===== src/rtl/rf_write_arbiter.sv =====
// Round-robin arbiter sharing the register-file write port between the single-cycle
// writeback path (A) and the multicycle unit (B), with a pending-destination scoreboard for B.
module rf_write_arbiter #(
    parameter int unsigned WORD    = 64,
    parameter int unsigned RADDR   = 5,
    parameter int unsigned LR_IDX  = 30,
    parameter int unsigned XZR_IDX = 31
) (
    input  logic             clk,
    input  logic             rst,
    input  logic             stall,
    input  logic             a_valid,
    output logic             a_ready,
    input  logic [RADDR-1:0] a_reg,
    input  logic             a_link,
    input  logic [WORD-1:0]  a_data,
    input  logic             b_valid,
    output logic             b_ready,
    input  logic [RADDR-1:0] b_reg,
    input  logic [WORD-1:0]  b_data,
    input  logic             b_issue,
    input  logic [RADDR-1:0] b_issue_reg,
    output logic             RegWrite,
    output logic [RADDR-1:0] w_reg,
    output logic [WORD-1:0]  w_data,
    output logic             w_src_b,
    output logic [31:0]      pend
);

    typedef enum logic {
        LAST_A = 1'b0,
        LAST_B = 1'b1
    } last_t;

    last_t            last;
    logic             grant_a;
    logic             grant_b;
    logic             a_xfer;
    logic             b_xfer;
    logic [RADDR-1:0] ea;
    logic [31:0]      set_vec;
    logic [31:0]      clr_vec;

    assign ea = a_link ? RADDR'(LR_IDX) : a_reg;

    always_comb begin
        grant_a = 1'b0;
        grant_b = 1'b0;
        if (!stall) begin
            if (a_valid && b_valid) begin
                if (last == LAST_B) grant_a = 1'b1;
                else                grant_b = 1'b1;
            end else begin
                grant_a = a_valid;
                grant_b = b_valid;
            end
        end
    end

    assign a_ready = grant_a & ~rst;
    assign b_ready = grant_b & ~rst;
    assign a_xfer  = a_valid & a_ready;
    assign b_xfer  = b_valid & b_ready;

    // Set is applied after clear so a re-issued destination stays pending.
    always_comb begin
        set_vec = '0;
        clr_vec = '0;
        if (b_issue && (b_issue_reg != RADDR'(XZR_IDX))) set_vec[b_issue_reg] = 1'b1;
        if (b_xfer) clr_vec[b_reg] = 1'b1;
    end

    always_ff @(posedge clk or posedge rst) begin
        if (rst) begin
            RegWrite <= 1'b0;
            w_reg    <= '0;
            w_data   <= '0;
            w_src_b  <= 1'b0;
            last     <= LAST_B;
        end else if (a_xfer) begin
            RegWrite <= (ea != RADDR'(XZR_IDX));
            w_reg    <= ea;
            w_data   <= a_data;
            w_src_b  <= 1'b0;
            last     <= LAST_A;
        end else if (b_xfer) begin
            RegWrite <= (b_reg != RADDR'(XZR_IDX));
            w_reg    <= b_reg;
            w_data   <= b_data;
            w_src_b  <= 1'b1;
            last     <= LAST_B;
        end else begin
            RegWrite <= 1'b0;
        end
    end

    always_ff @(posedge clk or posedge rst) begin
        if (rst) pend <= '0;
        else     pend <= (pend & ~clr_vec) | set_vec;
    end

endmodule


===== config.mk =====
export PLATFORM = ihp-sg13g2
export DESIGN_NAME = rf_write_arbiter
export DESIGN_NICKNAME = d
export VERILOG_FILES = /design/src/rtl/rf_write_arbiter.sv
export SDC_FILE = /design/constraint.sdc
export NUM_CORES = 1
export LEC_CHECK = 0
export ABC_CLOCK_PERIOD_IN_PS = 3020
export BUFFER_PORTS_ARGS = -buffer_cell sg13g2_buf_2
export CORE_ASPECT_RATIO = 1.1
export CORE_UTILIZATION = 25
export DETAILED_ROUTE_END_ITERATION = 8
export PLACE_DENSITY = 0.46
export REMOVE_ABC_BUFFERS = 1
export SLEW_MARGIN = 20
export SYNTH_ARGS = -nofsm -noshare
export SYNTH_HDL_FRONTEND = slang
export SYNTH_SLANG_ARGS = --single-unit

===== constraint.sdc =====
create_clock -name clk -period 3.02 [get_ports clk]
set_clock_uncertainty 0.2 [all_clocks]
set_input_delay 0.453 -clock clk [delete_from_list [all_inputs] [get_ports clk]]
set_output_delay 0.453 -clock clk [all_outputs]
set_load 0.05 [all_outputs]

==> results by group <==
Timing
  – Setup TNS: 0 ps
  – Final hold vios: 0
  – Worst Tran Pin Value: 490 ps
  – Max-fanout violation count: 1
  – Setup-failing EPs final: 0
  – Final period util: 0.728
  – RSZ-0062 raised after global routing: no
  – Max Fclk: 0.455 GHz
  – Post-layout minimum cycle time: around 2200 ps
  – Max-slew violations: 0
  – Relative slew slack: 0.804

Place
  – Placed insts: between 700 and 800
  – Dpl hpwl: between 20 and 25 mm
  – PortBufs: between 200 and 300
  – Placer Congestion: 0.573

Clock tree
  – Clk pin slew, worst setup/hold paths: roughly 30 ps
  – Num Clock Sinks: roughly 100
  – Post-CTS setup buffers: 0
  – CTS buffer count: 17
  – Clock tree buffer depth: 2
  – CTS tree: done
  – Clock Latency Late Sink: 300 ps
  – Root Buffer: buf_8
  – Hold buffer count at cts: 0
  – H-tree levels: 4
  – Post_cts resized: 0

Outcome
  – Failing checks: fanout limit
  – Status: finished, violations left

Route
  – WL/cell: between 30 and 40 µm
  – Vias: around 4700
  – # DRC: 0
  – Wire length on Metal4: roughly 270 µm
  – Total wire length: around 27 mm
  – Top sig layer: Metal4
  – Wire length on Metal3: ~13 mm
  – Vias per cell: between 5 and 6
  – First-pass DRT Iterations: 4
  – Routed Antenna Nets: 0
  – WL Metal2: between 10 and 15 mm
  – Initial DRC Count: around 230

Job
  – # Max-Cap Violations: 0

Worst hold path
  – Worst Hold Class: reg2reg

Pwr
  – Leakage dissipation: around 1500 nW
  – Max VDD drop: 4.97 mV
  – Flop pwr share: 0.499
  – Switch share: 0.283
  – Logic gate share of total power: 0.239
  – Pint: approximately 3.3 mW
  – Psw: 1.32 mW
  – Clk pwr share: 0.262
  – Pwr Density: slightly below 400 nW/µm²

Worst setup path
  – WP data required: about 2400 ps
  – Worst Path Arrival: roughly 1600 ps
  – Setup crit start kind: input pin
  – Crit-path max FO: 8
  – CP endpoint kind: primary output
  – Crit path kind: in2out

Die
  – Initial core utilization: 0.254
  – Cell row count: 52
  – Die H: between 200 and 250 µm
  – # Taps: 0
  – Boundary Pins: 255
  – Area of the core: 35600 µm²
  – Die ar.: 50800 µm²
  – Die X: roughly 220 µm

Global routing
  – Total track usage: 0.0702
  – Initial antenna violation count: 0
  – Gr ovfl total: 0
  – Vias in the first global route: approximately 5000
  – First-pass GRT wire length: roughly 40 mm
  – Largest net degree at the start of global routing: 17

Logic synthesis
  – Synth cell types: 27
  – Post-synthesis sequential area ratio: 0.563
  – FF+latch count, synth: approximately 100
  – Cell Area, Synth: 9050 µm²
  – Synth Warn #: 1
  – Syn Inst Count: 516
  – Avg Cell Area, Syn: between 15 and 20 µm²

Cells and area
  – Syn-to-layout area delta: 31.2%
  – Largest register FFs: 64
  – Fraction of layout cells with a size suffix above 1: 0.345
  – Final design utilization: 0.334
  – Fin nets: 958
  – Fillers: 2385
  – Number of cells in the finished layout apart from fillers: 814
  – Ant diodes: 0
cell type report:
| type | instances | area (µm²) | share of cell area |
|---|---|---|---|
| Clock buffer | 17 | 749 | 0.0631 |
| Multi-Input combinational cell | 292 | 2790 | 0.235 |
| Clock inverter | 8 | 43.5 | 0.00367 |
| Inverter | 82 | 475 | 0.0400 |
| Sequential cell | 104 | 5090 | 0.429 |
| Timing Repair Buffer | 311 | 2720 | 0.229 |
power groups by stage:
stage          clock network [mW]  logic [mW]  registers, mW
2_1_floorplan                   0       0.222           2.82
3_3_place_gp                    0        1.13           2.34
3_5_place_dp                    0        1.13           2.34
4_1_cts                      1.25        1.13           2.33
5_1_grt                      1.31        1.19           2.35
6_report                     1.23        1.12           2.33
critical path, cell delays in order:
cell and delay (ps):
buf_2 70, nor2b_2 170, nand3_1 440, inv_16 80, buf_2 150, buf_2 170
synth_stat cells (all sizes together):
master  count  area share
nor2        6      0.0048
or2         5      0.0050
nand2b     12       0.013
nand2      32       0.026
a21oi      27       0.027
a21o        1      0.0014
a22oi      78       0.094
nand4       9       0.011
and3        1      0.0014
dfrbpq    104        0.56
nor3        6      0.0076
nand3b      1      0.0014
and2        2      0.0020
inv        82       0.053
nor2b       9      0.0098
or4         1      0.0016
nand3       3      0.0030
o21ai      99       0.099
buf        38       0.077
logic make-up after synthesis:
kind of cell | count (synthesis) | synth area share
AND/OR/NAND/NOR | 87 | 0.0864
AO/OA/AOI/OAI | 205 | 0.221
flip-flops | 104 | 0.563
buffers and inverters | 120 | 0.129
through the flow:
stage	power, mW	setup WS (ps)	hold WS [ps]	cell area, µm²
CTS	4.71	812	88.4	11900
global route	4.85	747	84.5	11900
floorplan	3.05	-1930	110	8360
detailed placement	3.47	684	77.6	11100
finish	4.67	821	85.6	11900
global placement	3.48	744	73.7	11100
final timing paths:
kind | slack, ps | cells past startpoint | start | end
worst min register to register | 90 | 2 | pend[31]$_DFF_PP0_ | pend[31]$_DFF_PP0_
worst max-delay path | 820 | 6 | b_valid | b_ready
min in group asynchronous | 410 | 3 | rst | last$_DFFE_PP1P_
worst max register to register | 1110 | 8 | last$_DFFE_PP1P_ | w_data[43]$_DFFE_PP0P_
worst min-delay path | 90 | 2 | pend[31]$_DFF_PP0_ | pend[31]$_DFF_PP0_
max in group asynchronous | 1260 | 7 | rst | w_data[31]$_DFFE_PP0P_
layout by cell type (no fill, tap or decap), drive strengths merged, types with 6 or more instances in the layout:
master,Yosys,routed
nor3,6,6
nor2b,9,9
a22oi,78,78
nand2b,12,12
nand4,9,9
buf,38,328
o21ai,99,99
nand2,32,32
nor2,6,6
dfrbpq,104,104
a21oi,27,27
inv,82,90
per-layer routing:
metal	global-route usage	vias up
Metal1	-	2454
Metal2	0.168	2232
Metal3	0.118	46
Metal5	0	-
Metal4	0	0
Note: power is estimated with default switching activity, not from simulation.
